$ cat src/rtl/pixel_readout_sched.sv
// Row-by-row readout sequencer: round-robin row pick, column arbiter drive,
// one (row, column) event per grant with a per-pixel acknowledge pulse.
module pixel_readout_sched #(
  parameter int unsigned ROWS    = 4,
  parameter int unsigned COLS    = 4,
  parameter int unsigned ROW_ADD = 2,
  parameter int unsigned COL_ADD = 2
) (
  input  logic                 clk_i,
  input  logic                 reset_i,
  input  logic                 enable_i,
  input  logic [ROWS*COLS-1:0] pix_req_i,
  output logic                 col_refresh_o,
  output logic                 col_enable_o,
  output logic [COLS-1:0]      col_req_o,
  input  logic [COLS-1:0]      col_gnt_i,
  input  logic [COL_ADD-1:0]   col_add_i,
  output logic                 evt_valid_o,
  input  logic                 evt_ready_i,
  output logic [ROW_ADD-1:0]   evt_xadd_o,
  output logic [COL_ADD-1:0]   evt_yadd_o,
  output logic [ROWS*COLS-1:0] pix_ack_o,
  output logic                 busy_o,
  output logic                 err_o
);

  localparam int unsigned NPIX   = ROWS * COLS;
  localparam int unsigned PIX_AW = (NPIX > 1) ? $clog2(NPIX) : 1;

  localparam logic [2:0] S_IDLE     = 3'd0;
  localparam logic [2:0] S_ROW_SEL  = 3'd1;
  localparam logic [2:0] S_COL_STEP = 3'd2;
  localparam logic [2:0] S_COL_WAIT = 3'd3;
  localparam logic [2:0] S_EMIT     = 3'd4;
  localparam logic [2:0] S_ROW_DONE = 3'd5;

  logic [2:0]         r_state;
  logic [COLS-1:0]    r_row_snap;
  logic [ROW_ADD-1:0] r_last_row;
  logic [ROW_ADD-1:0] r_xadd;
  logic [COL_ADD-1:0] r_yadd;
  logic               r_err;
  logic               r_col_refresh;
  logic               r_col_enable;
  logic [COLS-1:0]    r_col_req;
  logic               r_evt_valid;
  logic               r_busy;

  logic [2:0]         w_state_nxt;
  logic [COLS-1:0]    w_snap_nxt;
  logic [ROW_ADD-1:0] w_last_row_nxt;
  logic [ROW_ADD-1:0] w_xadd_nxt;
  logic [COL_ADD-1:0] w_yadd_nxt;
  logic               w_err_nxt;
  logic [NPIX-1:0]    w_pix_ack;
  logic [ROW_ADD-1:0] w_sel_row;
  logic               w_sel_found;

  // Round-robin search for the first requesting row after last_row
  always_comb begin
    w_sel_row   = ROW_ADD'((32'(r_last_row) + 32'd1) % ROWS);
    w_sel_found = 1'b0;
    for (int unsigned i = 1; i <= ROWS; i++) begin
      int unsigned idx;
      idx = (32'(r_last_row) + i) % ROWS;
      if (!w_sel_found && (|pix_req_i[idx*COLS +: COLS])) begin
        w_sel_row   = ROW_ADD'(idx);
        w_sel_found = 1'b1;
      end
    end
  end

  // Next-state and datapath updates
  always_comb begin
    w_state_nxt    = r_state;
    w_snap_nxt     = r_row_snap;
    w_last_row_nxt = r_last_row;
    w_xadd_nxt     = r_xadd;
    w_yadd_nxt     = r_yadd;
    w_err_nxt      = r_err;
    w_pix_ack      = '0;
    case (r_state)
      S_IDLE: begin
        if (enable_i && (|pix_req_i)) w_state_nxt = S_ROW_SEL;
      end
      S_ROW_SEL: begin
        w_xadd_nxt  = w_sel_row;
        w_snap_nxt  = pix_req_i[32'(w_sel_row)*COLS +: COLS];
        w_state_nxt = S_COL_STEP;
      end
      S_COL_STEP: begin
        w_state_nxt = S_COL_WAIT;
      end
      S_COL_WAIT: begin
        if (col_gnt_i == '0) begin
          w_state_nxt = S_ROW_DONE;
        end else if ($onehot(col_gnt_i) && (|(col_gnt_i & r_row_snap))) begin
          w_yadd_nxt  = col_add_i;
          w_snap_nxt  = r_row_snap & ~col_gnt_i;
          w_pix_ack[PIX_AW'(r_xadd) * PIX_AW'(COLS) + PIX_AW'(col_add_i)] = 1'b1;
          w_state_nxt = S_EMIT;
        end else begin
          // Grant outside the snapshot or not one-hot: arbiter out of step
          w_err_nxt   = 1'b1;
          w_state_nxt = S_ROW_DONE;
        end
      end
      S_EMIT: begin
        if (evt_ready_i) w_state_nxt = (|r_row_snap) ? S_COL_STEP : S_ROW_DONE;
      end
      S_ROW_DONE: begin
        w_last_row_nxt = r_xadd;
        w_snap_nxt     = '0;
        w_state_nxt    = S_IDLE;
      end
      default: begin
        w_state_nxt = S_IDLE;
      end
    endcase
  end

  // State and registered outputs, decoded from the next state
  always_ff @(posedge clk_i or posedge reset_i) begin
    if (reset_i) begin
      r_state       <= S_IDLE;
      r_row_snap    <= '0;
      r_last_row    <= ROW_ADD'(ROWS - 1);
      r_xadd        <= '0;
      r_yadd        <= '0;
      r_err         <= 1'b0;
      r_col_refresh <= 1'b0;
      r_col_enable  <= 1'b0;
      r_col_req     <= '0;
      r_evt_valid   <= 1'b0;
      r_busy        <= 1'b0;
    end else begin
      r_state       <= w_state_nxt;
      r_row_snap    <= w_snap_nxt;
      r_last_row    <= w_last_row_nxt;
      r_xadd        <= w_xadd_nxt;
      r_yadd        <= w_yadd_nxt;
      r_err         <= w_err_nxt;
      r_col_refresh <= (w_state_nxt == S_ROW_SEL);
      r_col_enable  <= (w_state_nxt == S_COL_STEP);
      r_col_req     <= ((w_state_nxt == S_COL_STEP) || (w_state_nxt == S_COL_WAIT))
                       ? w_snap_nxt : '0;
      r_evt_valid   <= (w_state_nxt == S_EMIT);
      r_busy        <= (w_state_nxt != S_IDLE);
    end
  end

  assign col_refresh_o = r_col_refresh;
  assign col_enable_o  = r_col_enable;
  assign col_req_o     = r_col_req;
  assign evt_valid_o   = r_evt_valid;
  assign evt_xadd_o    = r_xadd;
  assign evt_yadd_o    = r_yadd;
  assign pix_ack_o     = w_pix_ack;
  assign busy_o        = r_busy;
  assign err_o         = r_err;

endmodule

$ cat config.mk
export PLATFORM = ihp-sg13g2
export DESIGN_NAME = pixel_readout_sched
export DESIGN_NICKNAME = d
export VERILOG_FILES = /design/src/rtl/pixel_readout_sched.sv
export SDC_FILE = /design/constraint.sdc
export NUM_CORES = 1
export LEC_CHECK = 0
export BUFFER_PORTS_ARGS = -buffer_cell sg13g2_buf_1
export CAP_MARGIN = 10
export CORE_MARGIN = 24
export CORE_UTILIZATION = 30
export DETAILED_ROUTE_END_ITERATION = 7
export HOLD_SLACK_MARGIN = 0.15
export PLACE_DENSITY = 0.47
export SETUP_SLACK_MARGIN = 0.3
export SLEW_MARGIN = 40
export SYNTH_ARGS = -nofsm -noshare
export SYNTH_HDL_FRONTEND = slang
export SYNTH_SLANG_ARGS = --single-unit
$ cat constraint.sdc
create_clock -name clk_i -period 1.2 [get_ports clk_i]
set_input_delay 0.06 -clock clk_i [delete_from_list [all_inputs] [get_ports clk_i]]
set_output_delay 0.06 -clock clk_i [all_outputs]
set_load 0.05 [all_outputs]
==> run summary, run 1 <==
In this run the worst path has a maximum fanout of 3. The clock slew seen by the registers of the worst setup and hold paths is 40 ps. The measured slew at the worst slew-check pin is 226.2 ps. The warning count from the yosys run was 1. Of the total power, combinational logic draws 50.4%.

Among all stages on the critical path, the largest delay is contributed by or4_1. The logs give 0 for the max-slew violation count and 2 for the maximum buffer depth of the clock tree. The setup path with the least slack is of type reg -> out. Counting every sink on the clock net gives 22.

The worst path needs 1379 ps of the cycle, external delays included. Classification of the worst-slack hold path: in -> reg. After detailed routing, the number of remaining DRC violations is 0. The final count of hold timing violations was 0. Leaving out fill and tap cells, the most frequent cell in the layout is buf_1. In this run, the number of DRC markers left after iteration 0 of detailed routing was 135. The flip-flop and latch count after synthesis is 22, and the share of synthesized area occupied by flip-flops and latches is 38.40%. The ratio of final minimum period to clock period is 114.9%, and the number of placed cells counting well taps is 294. The logs give 24 for the placement row count and 1320 ps for the data arrival time of the critical path. During I/O placement, the number of pins put on the boundary was 55.

TritonCTS built the clock tree. In the layout the commonest cells are 98 x buf_1, 24 x o21ai_1, 18 x buf_8. Setup repair after global routing could not meet its margin everywhere. The run gives 2807 sq um as the total standard cell area after synthesis.

Entering global routing, the biggest net connects 9 pins. For this configuration, the core starts out at a cell density of 32.07%. For this design the static power due to leakage is 0.3016 uW. 0 antenna diodes ended up in the layout.

The die covers 20950 sq um. Of the total power, registers draw 41.2%. The buffer cell driving the clock tree root is buf_4.

Wires add up to 7.506 mm. The largest voltage drop on the vdd net is 0.008011 V, and the fraction of power consumed by the clock network is 8.4%. The total area inside the core boundary comes to 8753 sq um.

Final worst setup slack: -178.9 ps. The finished layout holds 323 standard cells, fillers aside. The critical path goes through a22oi_1, a22oi_1, o21ai_1, buf_1, or4_1, buf_4, nor2_2, buf_8. Via count of the first global-routing pass: 1852. Synthesis handed over a netlist of 190 instances. Number of different library cells in the post-synthesis netlist: 33. The synthesized netlist net count is 216. The run gives 2 as the H-tree depth reported by CTS. For the switching component of the power, the log shows 1437 uW. The number of max-capacitance violations reported is 0, and the x dimension of the die is 144.7 microns. Counting the fill cells in the layout gives 563. The design received a total of 0 well taps at floorplan. Relative to the synthesized area, the layout overhead comes to 52.42%. For this run, the detailed router's first-pass iteration total came to 4.

The kind of end point of the critical path is an output port. The checks that failed: setup timing. Among the stages of the critical path, the cell type that occurs most often is a22oi_1.

Headroom to the max-slew limit came out at 90.98%. Global routing finished with a remaining overflow of 0. For the number of max-fanout violations in the final report, the log shows 0. For this design the ratio of total power to cell area is 914.9 nW/um^2. The internal portion of the total power is 2477 uW. Placer's final routability congestion estimate: 0.5335.

The worst hold slack is 180.4 ps, and the required time at the endpoint of the critical path is 1140 ps. The mean instance size in the synthesized netlist came out at 14.77 sq um. The kind of launch point of the worst setup path is a flip-flop. For this run, the leading register cell type out of synthesis is dfrbpq_1. Cells with a size suffix above 1 make up 26.32% of the layout. The initial antenna violation count was 0.

Input and output buffers added on the ports amount to 54. The final routed wire length divided by cell count is 23.24 microns. In this run the vertical extent of the chip is 144.7 microns. The final layout contains 348 nets. The largest single stage delay on the critical path is 230 ps. The total number of vias was 1766; the worst clock skew was 8.481 ps.

The run gives 11.51 mm as the wire length of the first global-routing pass. For the worst-skew pair, the clock arrives at the later sink with an insertion delay of 190 ps. Average via count per standard cell: 5.467. The number of failing setup endpoints in the final timing report was 18; the switching power as a share of total power was 36.72%. In this run, CTS created clock tree buffers numbering 5. Once layout is complete, the utilization of the core stands at 48.88%. Global routing used 4.764% of the available tracks across all layers.

The maximum clock rate was 0.7252 GHz; the count of antenna-violating nets left after detailed routing was 0. The run finished, with violations left. The HPWL reported at the end of detailed placement is 6.298 mm.
cells by family after synthesis:
group	Yosys count	share of synthesized area [%]
buffers and inverters	13	4.396
XOR/XNOR	2	1.034
multiplexers	6	3.879
AND/OR/NAND/NOR	89	30.51
flip-flops	22	38.40
AO/OA/AOI/OAI	58	21.78
flip-flops by register name, indices dropped and copies added, names as in the netlist:
| name | count |
|---|---|
| col_req_o | 4 |
| r_row_snap | 4 |
| r_state | 3 |
| evt_xadd_o | 2 |
| evt_yadd_o | 2 |
| r_last_row | 2 |
| busy_o | 1 |
| col_enable_o | 1 |
| col_refresh_o | 1 |
| err_o | 1 |
| evt_valid_o | 1 |
timing repair:
action,4_1_cts,5_1_grt
hold buffers,1,0
setup buffers,12,8
setup endpoints to repair,34,37
resized for setup,20,12
hold endpoints to repair,2,0
pin swaps,16,14
critical path: cells and delay by family (launching register included):
kind,cells,cell delay (ps)
and+or+nand+nor,2,290
buffers and inverters,3,300
AOI/OAI and AO/OA,3,340
DFF,1,200
Yosys cell counts, types with 3 or more instances:
master,count,area (sq um)
a21o_1,11,139.7
a21oi_1,10,90.72
a22oi_1,7,75.94
and2_1,3,27.22
buf_4,3,43.55
dfrbpq_1,22,1078
inv_1,6,32.66
mux2_1,6,108.9
nand2_1,13,94.35
nand2b_1,7,63.50
nand3_1,7,63.50
nand3b_1,7,88.91
nand4_1,3,32.66
nor2_1,22,159.7
nor2b_1,5,45.36
nor3_1,7,63.50
nor4_2,3,65.32
o21ai_1,24,217.7
or4_1,4,58.06
through the flow:
stage                     TNS (ps)  total power [uW]  setup WS, ps  area (sq um)
after floorplan             -381.1              2873        -47.17          2887
after global placement      -454.6              3382        -63.99          3892
final                        -2207              3914        -178.9          4278
after global routing         -4439              4197        -289.0          4278
after detailed placement    -589.5              3379        -73.26          3892
after CTS                    -1648              3883        -131.1          4166
power by group through the flow:
stage	combinational, uW	sequential, uW	clock [uW]
2_1_floorplan	1060	1810	0
3_3_place_gp	1770	1610	0
3_5_place_dp	1770	1610	0
4_1_cts	1930	1610	339
5_1_grt	2180	1650	371
6_report	1970	1610	328
layout make-up:
class / instances / area (sq um) / area share, %
flip-flops and latches: 22 / 1090 / 25.49
inverters: 6 / 32.66 / 0.7634
clock inverters: 2 / 10.89 / 0.2545
repair buffers: 132 / 1317 / 30.79
clock buffers: 6 / 79.83 / 1.866
multi-input cells: 155 / 1747 / 40.84
final timing paths:
path,cells after the start,startpoint,slack [ps],to
worst max-delay path,8,r_row_snap[1],-180,pix_ack_o[2]
worst min-delay path,4,pix_req_i[5],180,r_row_snap[1]
worst max register to register,10,r_row_snap[1],-80,evt_yadd_o[0]
worst min register to register,1,err_o,300,err_o
max in group asynchronous,3,reset_i,750,busy_o
min in group asynchronous,2,reset_i,240,r_last_row[0]
metal layers:
metal	part of all wire (%)	up-vias	GRT usage (%)	wire (microns)
Metal1	-	972	-	-
Metal2	55	776	11.95	4142
Metal3	43	18	7.597	3235
Metal4	1.7	0	0	128
Metal5	0	-	0	0
Power figures use the tool's default switching activity.
==> inputs of run 2 (changes only) <==
--- a/config.mk
+++ b/config.mk
@@ -7,11 +7,13 @@
 export LEC_CHECK = 0
 export BUFFER_PORTS_ARGS = -buffer_cell sg13g2_buf_1
 export CAP_MARGIN = 10
+export CELL_PAD_IN_SITES_DETAIL_PLACEMENT = 0
+export CELL_PAD_IN_SITES_GLOBAL_PLACEMENT = 1
 export CORE_MARGIN = 24
 export CORE_UTILIZATION = 30
 export DETAILED_ROUTE_END_ITERATION = 7
 export HOLD_SLACK_MARGIN = 0.15
-export PLACE_DENSITY = 0.47
+export PLACE_DENSITY = 0.6
 export SETUP_SLACK_MARGIN = 0.3
 export SLEW_MARGIN = 40
 export SYNTH_ARGS = -nofsm -noshare
==> run 2 against run 1 <==
Effect of this change:
- the run still ends with setup timing unresolved
- sequential share of layout area shrank 0.83 points
- die area is the same
- total power grew 3.8%
- routed wire length grew 0.31%
- global-route usage shrank 0.080 points
- critical endpoint is now pix_ack_o[8]
==> run summary, run 2 (synthesized netlist as in run 1, its figures left out) <==
For the number of max-fanout violations in the final report, the log shows 0 (unchanged). The measured slew at the worst slew-check pin works out to 237.0 ps (+10.73 ps). The worst setup path is launched from a flip-flop. The logs give 0 (unchanged) for the total overflow reported by the global router and 190 ps (about the same) for the clock latency on the worst-skew pair. The number of max-capacitance violations reported came out at 0 (unchanged). Number of failing setup endpoints in the final timing report: 16 (-2). The tools report the wire length of the first global-routing pass as 11.45 mm (-0.56%). The ratio of final minimum period to clock period is 110.4% (-4.5 points). The power density over the cells came out at 919.0 nW/um^2 (+0.45%).

In this run the most critical hold path is launched from pix_req_i[5]. The overall fraction of global-route tracks in use was 4.685% (-0.080 points). Layout cell share with drive strength beyond 1: 28.18% (+1.9 points).

The initial core utilization was 32.07% (unchanged). The run gives 1798 (+1.8%) as the total number of vias. The die area came out at 20950 sq um (unchanged).

The run gives 4 (unchanged) as the length of the first detailed-routing pass in iterations. The clock slew seen by the registers of the worst setup and hold paths was 40 ps (about the same). The number of buffers inserted during clock tree synthesis is 5 (unchanged). The critical path start-end classification was reg -> out. The x dimension of the die works out to 144.7 microns (unchanged). The number of input and output port buffers inserted came out at 54 (unchanged). The final period demand of the worst path was 1324 ps (-54.59 ps); the final cell area excluding filler cells was 4422 sq um (+3.4%).

The minimum setup slack among reg-to-reg paths was 40 ps (+120 ps); the maximum buffer depth of the clock tree was 2 (unchanged). TritonCTS built the clock tree. The final routed wire length divided by cell count works out to 22.82 microns (-1.8%).

The run gives 0 (unchanged) as the initial antenna violation count. The maximum fanout count along the critical path was 4 (+1); the worst clock skew was 5.762 ps (-2.719 ps). The run finished, with violations left.

The starting DRC count in detailed routing came out at 64 (-53%). Setup repair after global routing could not meet its margin everywhere. The top-level port count is 55 (unchanged). Classification of the worst-slack hold path: in -> reg. The largest net degree at the start of global routing is 9 (unchanged), and the number of placed cells counting well taps is 296 (+0.68%). The number of non-filler instances in the completed layout was 330 (+2.2%). For the number of nets in the final layout, the log shows 356 (+2.3%). The run gives 2 (unchanged) as the H-tree depth reported by CTS. The startpoint of the most critical register-to-register path is r_row_snap[0].

The worst max-slew margin expressed relative to the limit was 90.55% (-0.43 points). In this run the clock root is driven by a buf_4. The placer's final routability congestion estimate came out at 0.5026 (-5.8%).

The area of placed instances is 3901 sq um (+0.23%), and the number of tap cells inserted is 0 (unchanged). The number of sinks driven by the clock tree is 22 (unchanged). For the count of antenna-violating nets left after detailed routing, the log shows 0 (unchanged).

The run gives 0 (unchanged) as the final count of hold timing violations. For the final wirelength, the log shows 7.529 mm (+0.31%). Synthesis-to-finish area growth: 57.53%. The worst hold path terminates at r_row_snap[1]. The instance count along the most critical hold path came out at 4 (unchanged). The tools report the final worst setup slack as -124.3 ps (+54.59 ps). The via count of the first global-routing pass is 1794 (-3.1%), and the DRC violations left is 0 (unchanged). The run gives 0.01669 V (+110%) as the largest voltage drop on the vdd net. The number of cells on the worst reg-to-reg path was 10 (unchanged); the average via count per standard cell was 5.448 (-0.35%). The logs give -1281 ps (+926.0 ps) for the final total negative setup slack and 0 (unchanged) for the max-slew violation count. The kind of end point of the critical path is an output port. The number of fill cells is 535 (-5.0%), and the placement row count is 24 (unchanged). The total inserted antenna cells is 0 (unchanged), and the floorplan core area is 8753 sq um (unchanged). The maximum clock rate came out at 0.7551 GHz (+4.1%). In the layout the commonest cells are 100 x buf_1, 24 x o21ai_1, 21 x buf_8. Leaving out fill and tap cells, the most frequent cell in the layout is buf_1. The tools report the data arrival time of the critical path as 1260 ps (-60 ps). Floorplan die height: 144.7 microns (unchanged). The endpoint identified for the worst register-to-register timing path is col_req_o[2]. The checks that failed: setup timing. The logs give 6.075 mm (-3.5%) for the HPWL reported at the end of detailed placement and 0.3024 uW (+0.26%) for the leakage component of the power. The required time at the endpoint of the critical path was 1140 ps (about the same).
-- run 2: changes by cell type in the layout (fill, tap and decap cells not counted), moves of 2 or more --
| cell | change |
|---|---|
| inv_2 | +2 |
| nor2_1 | -2 |
| inv_1 | -2 |
| buf_8 | +3 |
| nor2_2 | +2 |
| buf_2 | +2 |
| buf_1 | +2 |
-- run 2: worst max-delay path by stage --
stage	start	end	slack (ps)	cells after the start
after floorplan	r_row_snap[3]	pix_ack_o[15]	-50	6
after global placement	pix_req_i[7]	col_req_o[2]	-60	8
after detailed placement	pix_req_i[7]	col_req_o[2]	-70	8
after CTS	r_row_snap[0]	pix_ack_o[8]	-120	8
after global routing	r_row_snap[0]	pix_ack_o[8]	-220	8
final	r_row_snap[0]	pix_ack_o[8]	-120	8
-- run 2: cell type report --
| class | count | area, sq um | area share, % |
|---|---|---|---|
| timing repair buffer | 140 | 1459 | 32.99 |
| inverter | 6 | 36.29 | 0.8207 |
| clock buffer | 5 | 72.58 | 1.641 |
| sequential | 22 | 1090 | 24.66 |
| multi-input combinational | 155 | 1753 | 39.64 |
| clock inverter | 2 | 10.89 | 0.2462 |
-- run 2: report_power, final --
group / internal [uW] / switching (uW) / total, uW
sequential: 1460 / 144 / 1600
combinational: 960 / 1180 / 2140
clock: 159 / 165 / 324
total: 2580 / 1490 / 4060
-- run 2: critical path, stage by stage, from the launching register on --
cell      delay [ps]
dfrbpq_2         190
a22oi_1           90
a22oi_1          120
o21ai_1          130
nor2_2           110
nand3b_1         110
buf_4            110
nor3_2            90
buf_8            120
-- run 2: per-layer routing --
metal | up-vias | share of wire [%] | wire length (microns) | global-route usage, %
Metal1 | 988 | - | - | -
Metal2 | 797 | 56 | 4241 | 11.78
Metal3 | 13 | 43 | 3224 | 7.449
Metal4 | 0 | 0.84 | 63 | 0
Metal5 | - | 0 | 0 | 0
-- run 2: per-stage QoR --
| stage | worst slack (ps) | hold WS (ps) | util (%) | power (uW) |
|---|---|---|---|---|
| global route | -221.8 | 170.9 | 50.52 | 4330 |
| CTS | -115.1 | 160.7 | 47.49 | 3857 |
| floorplan | -47.17 | 172.2 | - | 2873 |
| finish | -124.3 | 161.8 | 50.52 | 4064 |
| global placement | -59.50 | 271.8 | 44.57 | 3400 |
| detailed placement | -70.16 | 274.2 | 44.57 | 3400 |
-- run 2: timing repair --
action / in CTS / in global routing
pin swaps: 17 / 15
endpoints found under the hold margin: 2 / 0
hold buffers: 1 / 0
setup endpoints to repair: 32 / 36
setup buffers: 11 / 15
gates resized for setup: 18 / 26
==> inputs of run 3 (changes only) <==
--- a/config.mk
+++ b/config.mk
@@ -14,6 +14,7 @@
 export DETAILED_ROUTE_END_ITERATION = 7
 export HOLD_SLACK_MARGIN = 0.15
 export PLACE_DENSITY = 0.6
+export REMOVE_ABC_BUFFERS = 1
 export SETUP_SLACK_MARGIN = 0.3
 export SLEW_MARGIN = 40
 export SYNTH_ARGS = -nofsm -noshare
==> run 3 against run 2 <==
Effect of this change:
- the flow still finishes with violations (setup timing)
- clock skew shrank 2.2 ps
- sequential power about the same
- routed wire length is 12% higher
- sequential cell count stayed put
- setup slack worse by 160 ps
- combinational power increased by 7%
- first-iteration DRC count up 38%
- maximum frequency is 11% lower
- sequential share of layout area decreased by 0.90 points
- register-to-register slack lost 300 ps
- die area unchanged
- critical endpoint is now pix_ack_o[5]
- largest power group unchanged
==> run summary, run 3 (synthesized netlist as in run 1, its figures left out) <==
The run finished, with violations left. The checks that failed: setup timing. The floorplan die height works out to 144.7 microns (unchanged). The logs give 12.87 mm (+12%) for the wire length of the first global-routing pass and 9 (unchanged) for the largest net degree at the start of global routing. The synthesis-to-finish area growth works out to 62.70%. The top-level port count was 55 (unchanged). The number of input and output port buffers inserted was 54 (unchanged). The maximum fanout count along the critical path is 4 (unchanged). Broken down by cell family, the worst path's largest delay share belongs to buffers and inverters. The logs give 32.07% (unchanged) for the initial core utilization and 6.257 mm (+3.0%) for the HPWL reported at the end of detailed placement. For the H-tree depth reported by CTS, the log shows 2 (unchanged). The final period demand of the worst path is 1488 ps (+163.2 ps), and the ratio of final minimum period to clock period is 124.0% (+14 points). The number of max-fanout violations in the final report was 0 (unchanged).

The top cell types in the final layout, fill and taps aside, are 130 x buf_1, 24 x o21ai_1, 20 x buf_8. The number of tap cells inserted was 0 (unchanged). The final worst setup slack came out at -287.6 ps (-163.2 ps).

TritonCTS built the clock tree. For the total inserted antenna cells, the log shows 0 (unchanged). The logs give 1140 ps (about the same) for the required time at the endpoint of the critical path and 1430 ps (+170 ps) for the data arrival time of the critical path.

Average via count per standard cell: 5.567 (+2.2%). Initial antenna violation count: 0 (unchanged). For the final total power, the log shows 4187 uW (+3.0%).

The logs give 308 (+4.1%) for the number of placed cells counting well taps and 0.5117 (+1.8%) for the placer's final routability congestion estimate. The tools report the number of non-filler instances in the completed layout as 360 (+9.1%). After global routing, the most crowded layer is Metal2. The worst setup path is of the reg -> out kind.

The number of buffers inserted during clock tree synthesis is 5 (unchanged). The worst setup path is captured at an output port. The number of failing setup endpoints in the final timing report was 29 (+13); the largest voltage drop on the vdd net was 0.005916 V (-65%).

The logs give 90.46% (-0.093 points) for the worst max-slew margin expressed relative to the limit and 8753 sq um (unchanged) for the floorplan core area. The layout cell share with drive strength beyond 1 is 24.17% (-4.0 points). The largest individual stage delay along the critical path comes from the cell dfrbpq_1. Maximum clock rate: 0.6722 GHz (-11%). The number of sinks driven by the clock tree came out at 22 (unchanged). Number of buffers and inverters on the critical path: 4 (+2).

The x dimension of the die works out to 144.7 microns (unchanged). STA classifies the critical path startpoint as a flip-flop. For the final count of hold timing violations, the log shows 0 (unchanged).

Leaving out fill and tap cells, the most frequent cell in the layout is buf_1. The total number of vias is 2004 (+11%), and the number of nets in the final layout is 386 (+8.4%). Leakage component of the power: 0.2912 uW (-3.7%). The tools report the die area as 20950 sq um (unchanged). The Metal4 track demand over resource was 0.1287% (+0.13 points). The final routed wire length divided by cell count came out at 23.53 microns (+3.1%). The final wirelength is 8.469 mm (+12%), and the clock slew seen by the registers of the worst setup and hold paths is 40 ps (about the same). The starting DRC count in detailed routing was 88 (+38%); the delay contributed by the slowest stage of the critical path was 200 ps (about the same). The run gives 13.84% (+2.1 points) as the routing usage on Metal2.

The overall fraction of global-route tracks in use is 5.316% (+0.63 points), and the measured slew at the worst slew-check pin is 239.3 ps (+2.325 ps). The power density over the cells was 916.7 nW/um^2 (-0.25%). The Metal3 usage came out at 7.993% (+0.54 points). The worst clock skew was 3.554 ps (-2.207 ps); the placement row count was 24 (unchanged). Setup repair after global routing could not meet its margin everywhere.

The length of the first detailed-routing pass in iterations was 4 (unchanged). The critical path goes through a22oi_1, a22oi_1, buf_1, o21ai_1, buf_4, nor2_2, nand3b_1, buf_2, nor2_2, buf_8. The clock latency on the worst-skew pair is 190 ps (about the same). The cell sitting at the root of the clock tree is a buf_4. The DRC violations left is 0 (unchanged). The total overflow reported by the global router came out at 0 (unchanged). The run gives 0 (unchanged) as the count of antenna-violating nets left after detailed routing.

The via count of the first global-routing pass is 2062 (+15%). Classification of the worst-slack hold path: in -> async. The max-slew violation count was 0 (unchanged); the maximum buffer depth of the clock tree was 2 (unchanged).

For the number of max-capacitance violations reported, the log shows 0 (unchanged).
==> run 3: worst reg2reg max path: cells and delay by family, from the launching register on <==
kind                   cells  stage delay, ps
and+or+nand+nor            1              90
DFF                        1             200
buffers and inverters      8             600
AOI/OAI and AO/OA          3             290
muxes                      1             150
==> run 3: layout make-up <==
type | instances | area (sq um)
Timing Repair Buffer | 170 | 1626
Multi-Input combinational cell | 155 | 1738
Inverter | 6 | 34.47
Clock inverter | 2 | 10.89
Clock buffer | 5 | 72.58
Fill cell | 532 | 4186
Sequential cell | 22 | 1085
==> run 3: path summary, 6_finish.rpt <==
path / from / endpoint / slack [ps] / cells after the start
worst max-delay path: r_row_snap[3] / pix_ack_o[5] / -290 / 10
worst min-delay path: reset_i / col_refresh_o / 170 / 2
worst max register to register: r_row_snap[3] / evt_yadd_o[1] / -260 / 13
worst min register to register: err_o / err_o / 290 / 1
max in group asynchronous: reset_i / busy_o / 720 / 3
min in group clk_i: col_add_i[0] / evt_yadd_o[0] / 200 / 2
==> run 3: what timing repair did <==
item | 4_1_cts | 5_1_grt
cloned | 0 | 0
pin swaps | 32 | 10
resized for setup | 41 | 11
endpoints found under the hold margin | 2 | 0
setup endpoints to repair | 35 | 36
setup buffers | 31 | 13
hold buffers | 1 | 0
==> run 3: per-layer routing <==
metal	wire (microns)	vias to the layer above	part of all wire, %
Metal1	-	1047	-
Metal2	4718	905	56
Metal3	3424	52	40
Metal4	327	0	3.9
Metal5	0	-	0
==> run 3: power by group <==
part / switching [uW] / internal [uW]
registers: 133 / 1450
clock network: 159 / 158
logic: 1260 / 1020
total: 1550 / 2630
==> run 3: through the flow <==
stage	setup TNS (ps)	util [%]	area [sq um]	setup WS, ps	hold WS (ps)
2_1_floorplan	-908.0	-	2716	-189.8	172.2
3_3_place_gp	-242.7	44.53	3897	-71.42	273.7
3_5_place_dp	-328.9	44.53	3897	-47.83	277.4
4_1_cts	-1867	50.52	4422	-146.3	162.0
5_1_grt	-9234	52.18	4567	-384.1	172.3
6_report	-6119	52.18	4567	-287.6	167.0
